`config.mk`:
```
export PLATFORM = ihp-sg13g2
export DESIGN_NAME = ram_port_arbiter
export DESIGN_NICKNAME = d
export VERILOG_FILES = /design/src/rtl/ram_arb_pkg.sv /design/src/rtl/rr_arbiter2.sv /design/src/rtl/ram_port_arbiter.sv
export SDC_FILE = /design/constraint.sdc
export NUM_CORES = 1
export LEC_CHECK = 0
export BUFFER_PORTS_ARGS = -buffer_cell sg13g2_buf_2
export CORE_ASPECT_RATIO = 0.9
export CORE_MARGIN = 25
export CORE_UTILIZATION = 40
export CTS_CLUSTER_SIZE = 4
export DETAILED_ROUTE_END_ITERATION = 8
export PLACE_DENSITY = 0.8
export SLEW_MARGIN = 20
export SYNTH_ARGS = -nofsm -noshare
export SYNTH_HDL_FRONTEND = slang
export SYNTH_HIERARCHICAL = 1
export SYNTH_SLANG_ARGS = --single-unit
```
`constraint.sdc`:
```
create_clock -name clk -period 1.36 [get_ports clk]
set_input_delay 0.408 -clock clk [delete_from_list [all_inputs] [get_ports clk]]
set_output_delay 0.408 -clock clk [all_outputs]
set_load 0.05 [all_outputs]
```
`src/rtl/ram_arb_pkg.sv`:
```
// ram_arb_pkg
//   Shared definitions for the program-RAM port arbiter: FSM state
//   encoding, requester identifiers and the RAM read/write code.
//   No ports; imported by ram_port_arbiter and rr_arbiter2.
package ram_arb_pkg;

  typedef enum logic [1:0] {
    IDLE   = 2'd0,
    ACCESS = 2'd1,
    DONE   = 2'd2
  } state_t;

  // Requester ids double as bit positions in the two-bit request vector.
  localparam logic REQ_L    = 1'b0;
  localparam logic REQ_C    = 1'b1;

  localparam logic RW_WRITE = 1'b1;
  localparam logic RW_READ  = 1'b0;

endpackage

```
`src/rtl/rr_arbiter2.sv`:
```
// rr_arbiter2
//   Combinational two-way round-robin picker.
//   Ports:
//     req  [1:0] in   raw requests, bit REQ_L = loader, bit REQ_C = core
//     mask [1:0] in   1 = requester currently not eligible
//     last       in   id of the most recently served requester
//     gnt  [1:0] out  one-hot grant (all zero when nobody is eligible)
module rr_arbiter2
  import ram_arb_pkg::*;
(
  input  logic [1:0] req,
  input  logic [1:0] mask,
  input  logic       last,
  output logic [1:0] gnt
);

  logic [1:0] eligible;

  assign eligible = req & ~mask;

  // On a tie the requester that was not served last wins; otherwise the
  // single eligible requester is granted directly.
  always_comb begin
    gnt = 2'b00;
    if (eligible == 2'b11) begin
      gnt = (last == REQ_L) ? 2'b10 : 2'b01;
    end else begin
      gnt = eligible;
    end
  end

endmodule

```
`src/rtl/ram_port_arbiter.sv`:
```
// ram_port_arbiter
//   Shares the single-port program RAM between the UART boot loader (L)
//   and the core fetch/load-store port (C). One access at a time; the RAM
//   window is held for RAM_LATENCY cycles, then a one-cycle ack goes back
//   to the winner together with read data. While boot_mode=1 only L is
//   served.
//   Ports:
//     clk, rst, ce                 clock, sync active-high reset, clock enable
//     boot_mode                    1 = core requests are stalled
//     l_req/l_rw/l_addr/l_wdata    loader request (held until l_ack)
//     l_ack                        loader completion pulse
//     c_req/c_rw/c_addr/c_wdata    core request (held until c_ack)
//     c_ack                        core completion pulse
//     rdata                        last read data, valid with its ack
//     ram_enable/ram_rw/ram_addr/ram_wdata   registered RAM pins
//     ram_rdata                    RAM read data
//     busy                         1 while an access is in progress
module ram_port_arbiter
  import ram_arb_pkg::*;
#(
  parameter int ADDR_W      = 8,
  parameter int DATA_W      = 8,
  parameter int RAM_LATENCY = 1
) (
  input  logic              clk,
  input  logic              rst,
  input  logic              ce,
  input  logic              boot_mode,
  input  logic              l_req,
  input  logic              l_rw,
  input  logic [ADDR_W-1:0] l_addr,
  input  logic [DATA_W-1:0] l_wdata,
  output logic              l_ack,
  input  logic              c_req,
  input  logic              c_rw,
  input  logic [ADDR_W-1:0] c_addr,
  input  logic [DATA_W-1:0] c_wdata,
  output logic              c_ack,
  output logic [DATA_W-1:0] rdata,
  output logic              ram_enable,
  output logic              ram_rw,
  output logic [ADDR_W-1:0] ram_addr,
  output logic [DATA_W-1:0] ram_wdata,
  input  logic [DATA_W-1:0] ram_rdata,
  output logic              busy
);

  localparam int CNT_W = $clog2(RAM_LATENCY + 1);
  localparam logic [CNT_W-1:0] CNT_LOAD = CNT_W'(RAM_LATENCY - 1);

  state_t           state_q;
  state_t           state_d;
  logic [CNT_W-1:0] cnt_q;
  logic             winner_q;
  logic             last_q;
  logic [1:0]       gnt;
  logic             grant;
  logic             window_end;

  // Core requests are masked out while the loader owns the RAM.
  rr_arbiter2 u_picker (
    .req  ({c_req, l_req}),
    .mask ({boot_mode, 1'b0}),
    .last (last_q),
    .gnt  (gnt)
  );

  assign grant      = (state_q == IDLE) && (gnt != 2'b00);
  assign window_end = (state_q == ACCESS) && (cnt_q == '0);
  assign busy       = (state_q != IDLE);

  // State register; reset wins over ce so a reset mid-access always
  // drops the RAM window on the next edge.
  always_ff @(posedge clk) begin
    if (rst) begin
      state_q <= IDLE;
    end else if (ce) begin
      state_q <= state_d;
    end
  end

  // Next-state logic: a grant opens the window, the counter closes it,
  // and DONE always lasts exactly one enabled cycle.
  always_comb begin
    state_d = state_q;
    case (state_q)
      IDLE:    if (grant)      state_d = ACCESS;
      ACCESS:  if (window_end) state_d = DONE;
      DONE:                    state_d = IDLE;
      default:                 state_d = IDLE;
    endcase
  end

  // Datapath: the request is latched straight into the RAM pin registers
  // at grant so the pins stay stable for the whole window regardless of
  // what the requester does afterwards. The ack register is set as the
  // window closes, which makes it high exactly while the FSM is in DONE.
  always_ff @(posedge clk) begin
    if (rst) begin
      cnt_q      <= '0;
      winner_q   <= REQ_L;
      last_q     <= REQ_L;
      ram_enable <= 1'b0;
      ram_rw     <= RW_READ;
      ram_addr   <= '0;
      ram_wdata  <= '0;
      rdata      <= '0;
      l_ack      <= 1'b0;
      c_ack      <= 1'b0;
    end else if (ce) begin
      case (state_q)
        IDLE: begin
          if (grant) begin
            winner_q   <= gnt[REQ_C];
            ram_rw     <= gnt[REQ_C] ? c_rw    : l_rw;
            ram_addr   <= gnt[REQ_C] ? c_addr  : l_addr;
            ram_wdata  <= gnt[REQ_C] ? c_wdata : l_wdata;
            cnt_q      <= CNT_LOAD;
            ram_enable <= 1'b1;
          end
        end
        ACCESS: begin
          if (window_end) begin
            ram_enable <= 1'b0;
            if (ram_rw == RW_READ) begin
              rdata <= ram_rdata;
            end
            if (winner_q == REQ_C) begin
              c_ack <= 1'b1;
            end else begin
              l_ack <= 1'b1;
            end
          end else begin
            cnt_q <= cnt_q - CNT_W'(1);
          end
        end
        DONE: begin
          l_ack  <= 1'b0;
          c_ack  <= 1'b0;
          last_q <= winner_q;
        end
        default: begin
          ram_enable <= 1'b0;
          l_ack      <= 1'b0;
          c_ack      <= 1'b0;
        end
      endcase
    end
  end

endmodule

```
== Yosys cells after proc, flatten, opt, wreduce, memory -nomap -nowiden ==
Cells that the tools add are included.
W data, S select, Z words.
Storage, ports and cells
  bits in registers: 33
  latch bits: 0
  memory bits (writable): 0
  bits in read-only memories: 0
  input bits: 48
  output and inout port bits: 29
  word-level logic and storage cells: 60
  memories kept: 0
Cells by class
  add/subtract/negate cells: 1
  multipliers: 0
  divide/modulo/power cells: 0
  magnitude comparators: 0
  equal/unequal tests: 8
  shift operators: 0
  muxes and demuxes: 20
  bitwise logic cells: 6
  reduce and logical (&&, ||, !) cells: 14
Operators with widths (number)
  $reduce_and A4 Y1: 5
  $mux W8: 2
  $ne A2 B2 Y1 const B: 5
  $mux W1: 9
  $mux W2: 4
  $pmux W1 S2: 3
  $reduce_and A3 Y1: 2
  $reduce_bool A2 Y1: 3
  $eq A2 B2 Y1 const B: 2
  $not A1 Y1: 4
  $pmux W2 S2: 1
  $pmux W1 S3: 1
  $and A2 B2 Y2: 1
  $eq A2 B1 Y1 const B: 1
  $logic_and A1 B1 Y1: 2
  $logic_not A2 Y1: 1
  $not A2 Y2: 1
  $reduce_and A2 Y1: 1
  $sub A1 B1 Y1 const B: 1

== Depth between registers and ports, before layout ==
Gate-level depths: netlist of run 1.
  word-level depth: 8
  gate-level depth with buffers: 8
  gate-level depth less buffers: 5

== Modules after synthesis ==
The synthesis of run 1 kept the hierarchy.
By module, submodules not included
  ram_port_arbiter: times used 1, cells an instance 193, area an instance 3363.9 um^2, seq. area each 1616.6 um^2
  rr_arbiter2: times used 1, cells an instance 6, area an instance 58.1 um^2, seq. area each 0.0 um^2

== Worst setup path after synthesis of run 1 ==
No wires, ideal clock.
  kind: input port to flip-flop
  from: input port c_req
  to: register ram_wdata[0]
  setup time: 0.118 ns
  arrival time: 1.191 ns
  required time: 1.242 ns
  setup slack: 0.051 ns
  stages: 8
  buffers on the path: 3
  path through: nor2b_2 and2_1 buf_2 nor2_1 or3_1 buf_8 buf_8 mux2_1
On the way
  word-level cells in the longest chain between the ends: 6
  elaborated cells on any way between the ends: 7
  those cells by class: 1 x eq/ne; 2 x mux; 1 x bitwise; 3 x reduce/logical
Ends and longest elaborated chain
  start, declared: line ram_port_arbiter.sv:34  | input logic c_req,
  $and A2 B2 Y2 (*): line rr_arbiter2.sv:19  | assign eligible = req & ~mask;
  $eq A2 B2 Y1: line rr_arbiter2.sv:25  | if (eligible == 2'b11) begin
  $mux W2 (*): line rr_arbiter2.sv:25
  via gnt[1]: line ram_port_arbiter.sv:56  | logic [1:0] gnt;
  $reduce_bool A2 Y1: line ram_port_arbiter.sv:68  | assign grant = (state_q == IDLE) && (gnt != 2'b00);
  $logic_and A1 B1 Y1: line ram_port_arbiter.sv:68
  $reduce_and A3 Y1 (no source line)
  end signal, assigned: line ram_port_arbiter.sv:117  | ram_wdata <= gnt[REQ_C] ? c_wdata : l_wdata;
  end, declared: line ram_port_arbiter.sv:43  | output logic [DATA_W-1:0] ram_wdata,
The timed path passes the listed nets; every way through them passes the cells marked *.
A chain may end at the register's enable or synchronous reset.

== Worst setup path after layout of run 1 ==
  from: input port c_req
  to: register ram_wdata[4]
Same word-level chain as after synthesis.

==> results of run 1 <==
[cell type report]
cell class                      instances  share of cell area
Inverter                                6             0.00720
Sequential cell                        33               0.357
Multi-Input combinational cell        142               0.341
Clock inverter                          7             0.00840
Tie cell                               35              0.0560
Clock buffer                            9              0.0288
Timing Repair Buffer                  102               0.202
[cells by family after synthesis]
family                 count (synthesis)
AOI/OAI and AO/OA                     26
buffers and inverters                 22
DFF                                   33
muxes                                 27
other                                  2
and+or+nand+nor                       89
[worst max-delay path, stage by stage]
cell      delay (ns)
buf_2           0.05
nor2b_2         0.11
and2_1          0.10
buf_1           0.15
buf_1           0.18
nand2b_1        0.11
a21oi_1         0.07
mux2_1          0.13
[state kept, by name, indices dropped and copies added (netlist names)]
signal and cells:
ram_addr 8, ram_wdata 8, rdata 8, state_q 2, c_ack 1, cnt_q 1
l_ack 1, last_q 1, ram_enable 1, ram_rw 1, winner_q 1
[cells in the final DEF, fill, tap and decap left out]
master / n
nor2b_2: 1
nand2_1: 18
or2_2: 1
nand3b_1: 3
o21ai_1: 2
a221oi_1: 2
tiehi: 33
tielo: 2
buf_2: 79
inv_1: 13
mux2_1: 26
buf_1: 21
buf_4: 9
nand4_1: 2
nor2_1: 2
dfrbpq_1: 33
or2_1: 1
nand2b_1: 19
nor3_2: 1
nor3_1: 1
a21oi_1: 21
buf_8: 2
and2_1: 1
a21o_1: 1
nor2b_1: 37
or3_1: 1
mux2_2: 1
nor4_1: 1
[power groups by stage]
stage | Combinational, mW | Sequential [mW] | Clock (mW)
2_1_floorplan | 0.155 | 1.44 | 0
3_3_place_gp | 0.304 | 1.39 | 0
3_5_place_dp | 0.308 | 1.39 | 0
4_1_cts | 0.309 | 1.37 | 0.521
5_1_grt | 0.333 | 1.37 | 0.568
6_report | 0.308 | 1.37 | 0.509
[routing by layer]
layer / part of all wire / up-vias / GRT usage
Metal5: 0 / - / 0
Metal3: 0.44 / 4 / 0.0830
Metal2: 0.56 / 668 / 0.137
Metal4: 0.0013 / 0 / 0
Metal1: - / 911 / -
[cells in the mapped netlist, drive strengths merged]
master / instances
a21o: 1
tiehi: 1
o21ai: 2
a221oi: 2
nand3b: 3
nor3: 2
nand2: 18
buf: 16
and2: 1
nand4: 2
inv: 6
dfrbpq: 33
nor2b: 38
or3: 1
nand2b: 19
nor4: 1
or2: 2
mux2: 27
nor2: 2
a21oi: 21
tielo: 1
[per-stage QoR]
| stage | hold slack (ns) | TNS (ns) | std cells | util |
|---|---|---|---|---|
| 6_report | 0.309 | 0 | 334 | 0.562 |
| 5_1_grt | 0.336 | 0 | 334 | 0.562 |
| 4_1_cts | 0.316 | 0 | 334 | 0.562 |
| 3_5_place_dp | 0.304 | -0.474 | 318 | 0.541 |
| 3_3_place_gp | 0.289 | -0.214 | 318 | 0.541 |
| 2_1_floorplan | 0.273 | 0 | 232 | - |
[path summary, 6_finish.rpt]
| path | startpoint | endpoint | slack, ns |
|---|---|---|---|
| worst max-delay path | c_req | ram_wdata[4] | 0.17 |
| worst min-delay path | c_ack | c_ack | 0.31 |
| worst max register to register | last_q | ram_wdata[4] | 0.23 |
| worst min register to register | c_ack | c_ack | 0.31 |
==> impl_metrics.env, run 1 <==
export IMPL_combinationalPowerShare=0.141
export IMPL_gp_congestion=0.541
export IMPL_slew_headroom=0.935
export IMPL_p_int_mw=1.76
export IMPL_rows=22
export IMPL_hpwl_um=6430
export IMPL_taps=0
export IMPL_initial_core_util=0.424
export IMPL_grt_overflow=0
export IMPL_netlist_area_leader_share=0.472
export IMPL_synth_mux_area_fraction=0.144
export IMPL_wire_per_inst_um=23.1
export IMPL_die_y_um=138
export IMPL_finalWirelength_um=7710
export IMPL_grt_antenna_before_repair=0
export IMPL_ioPinCount=77
export IMPL_setup_slack_ns=0.174
export IMPL_yosysTopAreaCell="dfrbpq_1"
export IMPL_status="complete, no violations"
export IMPL_drtAntennaViolNets=0
export IMPL_numCtsBuffers=9
export IMPL_maxCapViolCount=0
export IMPL_finalSetupViolations=0
export IMPL_htree_levels=3
export IMPL_fmax_mhz=843
export IMPL_grt_pass1_vias=1746
export IMPL_synth_seq_cells=33
export IMPL_ys_top_cells_by_area="dfrbpq_1 47%, mux2_1 14%, nor2b_1 9.8%, a21oi_1 5.6%, nand2b_1 5.0%"
export IMPL_io_buffers=76
export IMPL_wl_metal3_um=3370
export IMPL_powerDensity_mw_per_mm2=483
export IMPL_synth_compound_area_frac=0.0732
export IMPL_drive_gt1_frac=0.281
export IMPL_viasPerCell=4.74
export IMPL_clockBufferDepth=2
export IMPL_drv_fanout=0
export IMPL_die_area_mm2=0.0203
export IMPL_fin_crit_sh=0.872
export IMPL_power_switching_mw=0.427
export IMPL_p_seq_frac=0.627
export IMPL_wl_metal2_um=4340
export IMPL_arrival_ns=1.30
export IMPL_critPathRequiredTime_ns=1.47
export IMPL_path_clk_slew_ns=0.04
export IMPL_p_total_mw=2.19
export IMPL_cts_hold_buf=0
export IMPL_vdd_drop_max_mv=4.48
export IMPL_fin_skew_ns=0.00917
export IMPL_p_sw_frac=0.195
export IMPL_tightest_slew_ns=0.163
export IMPL_period_needed_ns=1.19
export IMPL_regArea_mm2=0.00162
export IMPL_synthXorXnorAreaFrac=0
export IMPL_grt_pass1_wl_um=11600
export IMPL_synth_simple_area_share=0.235
export IMPL_wl_metal4_um=10
export IMPL_avgSynthCellArea_um2=17.2
export IMPL_fin_area_mm2=0.00453
export IMPL_rsz0062_at_grt="false"
export IMPL_dpl_cell_area_mm2=0.00437
export IMPL_grt_max_degree=9
export IMPL_drv_slew=0
export IMPL_route_detailed_drc=0
export IMPL_clockPowerShare=0.233
export IMPL_area_growth_pct=32.5
export IMPL_antenna_cells=0
export IMPL_dr_pass1_iters=4
export IMPL_insertion_delay_ns=0.23
export IMPL_multi_input_area_mm2=0.00155
export IMPL_worst_setup_path_end_kind="flip-flop"
export IMPL_ys_types=28
export IMPL_cp_max_fo=8
export IMPL_root_buffer="buf_4"
export IMPL_grt_usage=0.0535
export IMPL_fin_nets=377
export IMPL_cts_tree="done"
export IMPL_hold_path_depth=2
export IMPL_hp_class="flip-flop to flip-flop"
export IMPL_die_width_um=147
export IMPL_final_hold_viol_count=0
export IMPL_synthCells=199
export IMPL_core_mm2=0.00806
export IMPL_place_ws_ns=-0.0723
export IMPL_syn_area_mm2=0.00342
export IMPL_worstRegToRegCells=7
export IMPL_cts_setup_buffers=0
export IMPL_synth_comb_area_leader="simple AND/OR/NAND/NOR gates"
export IMPL_nFillCells=501
export IMPL_ys_warnings_count=4
export IMPL_num_vias=1583
export IMPL_cts_num_sinks=33
export IMPL_ys_seq_area_frac=0.472
export IMPL_drt_iter0_drc=84
export IMPL_critical_path_class="input port to flip-flop"
export IMPL_cp_start_kind="input port"
export IMPL_cts_resized_gates=0
export IMPL_cellLeakagePower_nw=236
(Power assumes the default switching activity.)
==> inputs of run 2 (changes only) <==
--- a/config.mk
+++ b/config.mk
@@ -7,7 +7,6 @@
 export LEC_CHECK = 0
 export BUFFER_PORTS_ARGS = -buffer_cell sg13g2_buf_2
 export CORE_ASPECT_RATIO = 0.9
-export CORE_MARGIN = 25
 export CORE_UTILIZATION = 40
 export CTS_CLUSTER_SIZE = 4
 export DETAILED_ROUTE_END_ITERATION = 8
==> impl_metrics.env, run 2 (synthesis gave the netlist of run 1 again) <==
export IMPL_cellLeakagePower_nw=241
export IMPL_final_hold_viol_count=0
export IMPL_dr_pass1_iters=4
export IMPL_cts_setup_buffers=0
export IMPL_io_buffers=76
export IMPL_drt_iter0_drc=33
export IMPL_critPathBufInv=2
export IMPL_layout_commonest_cell="buf_2"
export IMPL_arrival_ns=1.23
export IMPL_maxCapViolCount=0
export IMPL_route_detailed_drc=0
export IMPL_rows=22
export IMPL_drv_fanout=0
export IMPL_clockBufferDepth=2
export IMPL_crit_start="l_req"
export IMPL_cts_hold_buf=0
export IMPL_cp_start_kind="input port"
export IMPL_fin_nets=377
export IMPL_drtAntennaViolNets=0
export IMPL_root_buffer="buf_4"
export IMPL_crit_family="simple AND/OR/NAND/NOR gates"
export IMPL_worst_setup_path_end_kind="flip-flop"
export IMPL_largestRegisters="ram_addr: 8 flops, ram_wdata: 8 flops, rdata: 8 flops"
export IMPL_fmax_mhz=891
export IMPL_cts_tree="done"
export IMPL_viasPerCell=4.74
export IMPL_cp_max_fo=8
export IMPL_ff2ff_setup_slack_ns=0.27
export IMPL_worstRegToRegCells=6
export IMPL_wire_per_inst_um=21.2
export IMPL_grt_pass1_vias=1693
export IMPL_core_mm2=0.00806
export IMPL_cts_resized_gates=0
export IMPL_gp_congestion=0.524
export IMPL_numCtsBuffers=9
export IMPL_critPathRequiredTime_ns=1.47
export IMPL_hold_path_depth=2
export IMPL_rsz0062_at_grt="false"
export IMPL_drive_gt1_frac=0.290
export IMPL_htree_levels=3
export IMPL_area_growth_pct=33.4
export IMPL_reg2reg_to="ram_addr[4]"
export IMPL_finalSetupTns_ns=0
export IMPL_grt_antenna_before_repair=0
export IMPL_slowest_stage="mux2_1"
export IMPL_taps=0
export IMPL_period_needed_ns=1.12
export IMPL_grt_overflow=0
export IMPL_grt_max_degree=9
export IMPL_die_y_um=123
export IMPL_finalSetupViolations=0
export IMPL_fin_util=0.566
export IMPL_num_vias=1583
export IMPL_worst_path_stages=7
export IMPL_r2r_start="last_q"
export IMPL_fin_skew_ns=0.00378
export IMPL_critical_path_class="input port to flip-flop"
export IMPL_hold_end="l_ack"
export IMPL_powerDensity_mw_per_mm2=478
export IMPL_hpwl_um=5740
export IMPL_status="complete, no violations"
export IMPL_multi_input_area_mm2=0.00155
export IMPL_tightest_slew_ns=0.166
export IMPL_min_from="l_ack"
export IMPL_slew_headroom=0.934
export IMPL_hp_class="flip-flop to flip-flop"
export IMPL_regArea_mm2=0.00162
export IMPL_vdd_drop_max_mv=3.36
export IMPL_nFillCells=466
export IMPL_max_stage_delay_ns=0.17
export IMPL_ioPinCount=77
export IMPL_cts_num_sinks=33
export IMPL_initial_core_util=0.424
export IMPL_finalWirelength_um=7100
export IMPL_mostFrequentLayoutCells="79 x buf_2, 37 x nor2b_1, 33 x dfrbpq_1, 33 x tiehi, 26 x mux2_1"
export IMPL_die_area_mm2=0.0163
export IMPL_antenna_cells=0
export IMPL_die_width_um=132
export IMPL_grt_pass1_wl_um=10900
export IMPL_grt_usage=0.0621
export IMPL_fin_crit_sh=0.826
export IMPL_path_clk_slew_ns=0.04
export IMPL_drv_slew=0
export IMPL_insertion_delay_ns=0.22
export IMPL_crit_path_cell_trace="buf_2, nand3b_1, and2_1, nor2_1, or3_1, buf_4, mux2_1"
[run 2: cell count changes in the layout (fill, tap and decap cells not counted)]
cell,delta
buf_1,-3
buf_4,+2
buf_8,+1
[run 2: report_power, final]
part | internal, mW | total (mW) | switching (mW)
clock | 0.257 | 0.498 | 0.240
sequential | 1.36 | 1.37 | 0.0132
combinational | 0.148 | 0.310 | 0.161
[run 2: worst max-delay path by stage]
stage                        end  slack [ns]
floorplan           ram_wdata[0]        0.05
global placement    ram_wdata[4]        0.02
detailed placement   ram_addr[4]       0.004
CTS                 ram_wdata[7]        0.24
global route        ram_wdata[7]        0.15
finish               ram_addr[4]        0.24
[run 2: worst register-to-register path, stage delays in order (launching register included)]
cell	delay (ns)
dfrbpq_1	0.20
nand3b_1	0.08
and2_1	0.11
nor2_1	0.10
or3_1	0.16
buf_4	0.15
mux2_1	0.17
[run 2: layer usage]
metal   vias up  wire, um  GRT usage
Metal1      911         -          -
Metal2      662      3980      0.165
Metal3       10      3050     0.0921
Metal4        0        59          0
Metal5        -         0          0
[run 2: final cells by class]
type                       count  area share
sequential                    33       0.354
tie                           35      0.0556
timing repair buffer         102       0.207
clock inverter                 7     0.00835
inverter                       6     0.00715
multi-input combinational    142       0.339
clock buffer                   9      0.0286
[run 2: stage by stage]
step                hold WS, ns  instances  area, um^2  setup WS (ns)  total power, mW
floorplan                 0.273        232        3660         0.0512             1.60
global placement          0.288        318        4400         0.0176             1.69
detailed placement        0.297        318        4400        0.00358             1.70
CTS                       0.309        334        4570          0.238             2.19
global route              0.333        334        4570          0.155             2.27
finish                    0.312        334        4570          0.237             2.18
==> inputs of run 3 (changes only) <==
--- a/config.mk
+++ b/config.mk
@@ -5,12 +5,13 @@
 export SDC_FILE = /design/constraint.sdc
 export NUM_CORES = 1
 export LEC_CHECK = 0
+export ABC_AREA = 1
 export BUFFER_PORTS_ARGS = -buffer_cell sg13g2_buf_2
 export CORE_ASPECT_RATIO = 0.9
 export CORE_UTILIZATION = 40
 export CTS_CLUSTER_SIZE = 4
 export DETAILED_ROUTE_END_ITERATION = 8
-export PLACE_DENSITY = 0.8
+export PLACE_DENSITY = 0.78
 export SLEW_MARGIN = 20
 export SYNTH_ARGS = -nofsm -noshare
 export SYNTH_HDL_FRONTEND = slang
==> constraint.sdc (replaced) <==
create_clock -name clk -period 1.1 [get_ports clk]
set_input_delay 0.33 -clock clk [delete_from_list [all_inputs] [get_ports clk]]
set_output_delay 0.33 -clock clk [all_outputs]
set_load 0.05 [all_outputs]
==> impl_metrics.env, run 3 <==
export IMPL_synth_ff_type="dfrbpq_1"
export IMPL_rows=22
export IMPL_wire_per_inst_um=21.0
export IMPL_cp_start_kind="input port"
export IMPL_cts_tree="done"
export IMPL_p_total_mw=2.74
export IMPL_finalSetupViolations=0
export IMPL_ys_top_cells_by_area="dfrbpq_1 49%, mux2_1 9.4%, nand2_2 6.6%, nand2_1 5.3%, a21oi_1 4.1%"
export IMPL_critPathRequiredTime_ns=1.19
export IMPL_p_sw_frac=0.199
export IMPL_area_growth_pct=37.2
export IMPL_rsz0062_at_grt="false"
export IMPL_yosysTopAreaCell="dfrbpq_1"
export IMPL_syn_area_mm2=0.00329
export IMPL_slew_headroom=0.898
export IMPL_wl_metal2_um=3860
export IMPL_synthCells=188
export IMPL_io_buffers=76
export IMPL_grt_usage=0.0615
export IMPL_num_vias=1538
export IMPL_cts_setup_buffers=0
export IMPL_drive_gt1_frac=0.441
export IMPL_nFillCells=460
export IMPL_cp_max_fo=7
export IMPL_synth_top_cells_by_count="33 x dfrbpq_1, 24 x nand2_1, 20 x nand2_2, 18 x nor2_1, 17 x mux2_1"
export IMPL_fmax_mhz=973
export IMPL_synth_most_common_cell="dfrbpq_1"
export IMPL_arrival_ns=1.11
export IMPL_critical_path_class="input port to flip-flop"
export IMPL_worst_setup_path_end_kind="flip-flop"
export IMPL_mostFrequentLayoutCells="76 x buf_2, 33 x tiehi, 32 x dfrbpq_1"
export IMPL_ys_types=25
export IMPL_p_seq_frac=0.625
export IMPL_largestRegisters="ram_addr: 8 flops, ram_wdata: 8 flops, rdata: 8 flops"
export IMPL_setup_slack_ns=0.0722
export IMPL_p_int_mw=2.19
export IMPL_grt_overflow=0
export IMPL_maxCapViolCount=0
export IMPL_htree_levels=3
export IMPL_finalWirelength_um=6750
export IMPL_ys_warnings_count=4
export IMPL_clockBufferDepth=2
export IMPL_finalSetupTns_ns=0
export IMPL_root_buffer="buf_4"
export IMPL_powerDensity_mw_per_mm2=606
export IMPL_die_y_um=121
export IMPL_grt_antenna_before_repair=0
export IMPL_netlist_area_leader_share=0.491
export IMPL_grt_pass1_vias=1652
export IMPL_status="complete, no violations"
export IMPL_avgSynthCellArea_um2=17.5
export IMPL_tightest_slew_ns=0.255
export IMPL_final_hold_viol_count=0
export IMPL_insertion_delay_ns=0.22
export IMPL_fin_skew_ns=0.00188
export IMPL_ys_seq_area_frac=0.491
export IMPL_fin_nets=365
export IMPL_drv_slew=0
export IMPL_gp_congestion=0.548
export IMPL_layout_commonest_cell="buf_2"
export IMPL_ff2ff_setup_slack_ns=0.10
export IMPL_dr_pass1_iters=4
export IMPL_grt_max_degree=9
export IMPL_die_width_um=131
export IMPL_hpwl_um=5660
export IMPL_clockPowerShare=0.222
export IMPL_ioPinCount=77
export IMPL_place_inst=306
export IMPL_path_clk_slew_ns=0.04
export IMPL_wl_metal3_um=2800
export IMPL_numCtsBuffers=9
export IMPL_route_detailed_drc=0
export IMPL_cellLeakagePower_nw=235
export IMPL_synth_seq_cells=33
export IMPL_drt_iter0_drc=40
export IMPL_core_mm2=0.00790
export IMPL_antenna_cells=0
export IMPL_cts_hold_buf=0
export IMPL_wl_metal4_um=89
export IMPL_fin_crit_sh=0.934
export IMPL_drtAntennaViolNets=0
export IMPL_drv_fanout=0
export IMPL_period_needed_ns=1.03
export IMPL_die_area_mm2=0.0158
export IMPL_cts_num_sinks=33
export IMPL_viasPerCell=4.78
export IMPL_initial_core_util=0.417
export IMPL_combinationalPowerShare=0.153
export IMPL_taps=0
export IMPL_vdd_drop_max_mv=4.11
export IMPL_final_cells=322
export IMPL_grt_pass1_wl_um=10500
export IMPL_hp_class="flip-flop to flip-flop"
export IMPL_place_ws_ns=-0.152
export IMPL_power_switching_mw=0.544
## run 3: final cells by class
type / instances / area, um^2 / share of cell area
sequential: 33 / 1620 / 0.358
multi-input combinational: 130 / 1380 / 0.306
timing repair buffer: 95 / 985 / 0.218
tie: 34 / 247 / 0.0546
clock buffer: 9 / 131 / 0.0289
inverter: 14 / 116 / 0.0257
clock inverter: 7 / 38.1 / 0.00843
## run 3: logic make-up after synthesis
kind of cell           Yosys count  synth area share
and+or+nand+nor                 86             0.233
AOI/OAI and AO/OA               27            0.0893
buffers and inverters           23            0.0887
muxes                           17            0.0937
other                            2           0.00441
DFF                             33             0.491
## run 3: worst paths after layout
path         startpoint          end  cells after the start
max reg2reg      last_q  ram_addr[2]                     10
min reg2reg       l_ack        l_ack                      2
max               c_req  ram_addr[2]                     12
min               l_ack        l_ack                      2
## run 3: power by group through the flow
stage               Sequential (mW)  Clock (mW)  Combinational, mW
finish                         1.71       0.607              0.419
global route                   1.72       0.676              0.454
CTS                            1.71       0.627              0.421
detailed placement             1.73           0              0.418
global placement               1.73           0              0.408
floorplan                      1.80           0              0.196
## run 3: timing repair
action	CTS	global route
endpoints found under the setup margin	1	1
gates resized for setup	1	2
gates cloned	0	0
endpoints found under the hold margin	0	0
## run 3: per-layer routing
layer   up-vias  part of all wire  track usage
Metal2      650              0.57        0.167
Metal1      870                 -            -
Metal4        0             0.013            0
Metal3       18              0.41       0.0915
Metal5        -                 0            0
## run 3: worst max-delay path, stage by stage
cell	delay (ns)
buf_2	0.08
inv_8	0.03
nor2_2	0.04
nor2b_2	0.13
nor2_2	0.05
nor2_2	0.05
nand2_2	0.07
buf_8	0.09
inv_8	0.04
buf_16	0.07
nand2_1	0.05
a21oi_1	0.09
## run 3: through the flow
stage / instance area [um^2] / utilization / hold slack, ns
after CTS: 4510 / 0.571 / 0.284
after floorplan: 3540 / - / 0.268
after global placement: 4340 / 0.549 / 0.283
after detailed placement: 4340 / 0.549 / 0.284
final: 4520 / 0.572 / 0.294
after global routing: 4520 / 0.572 / 0.277
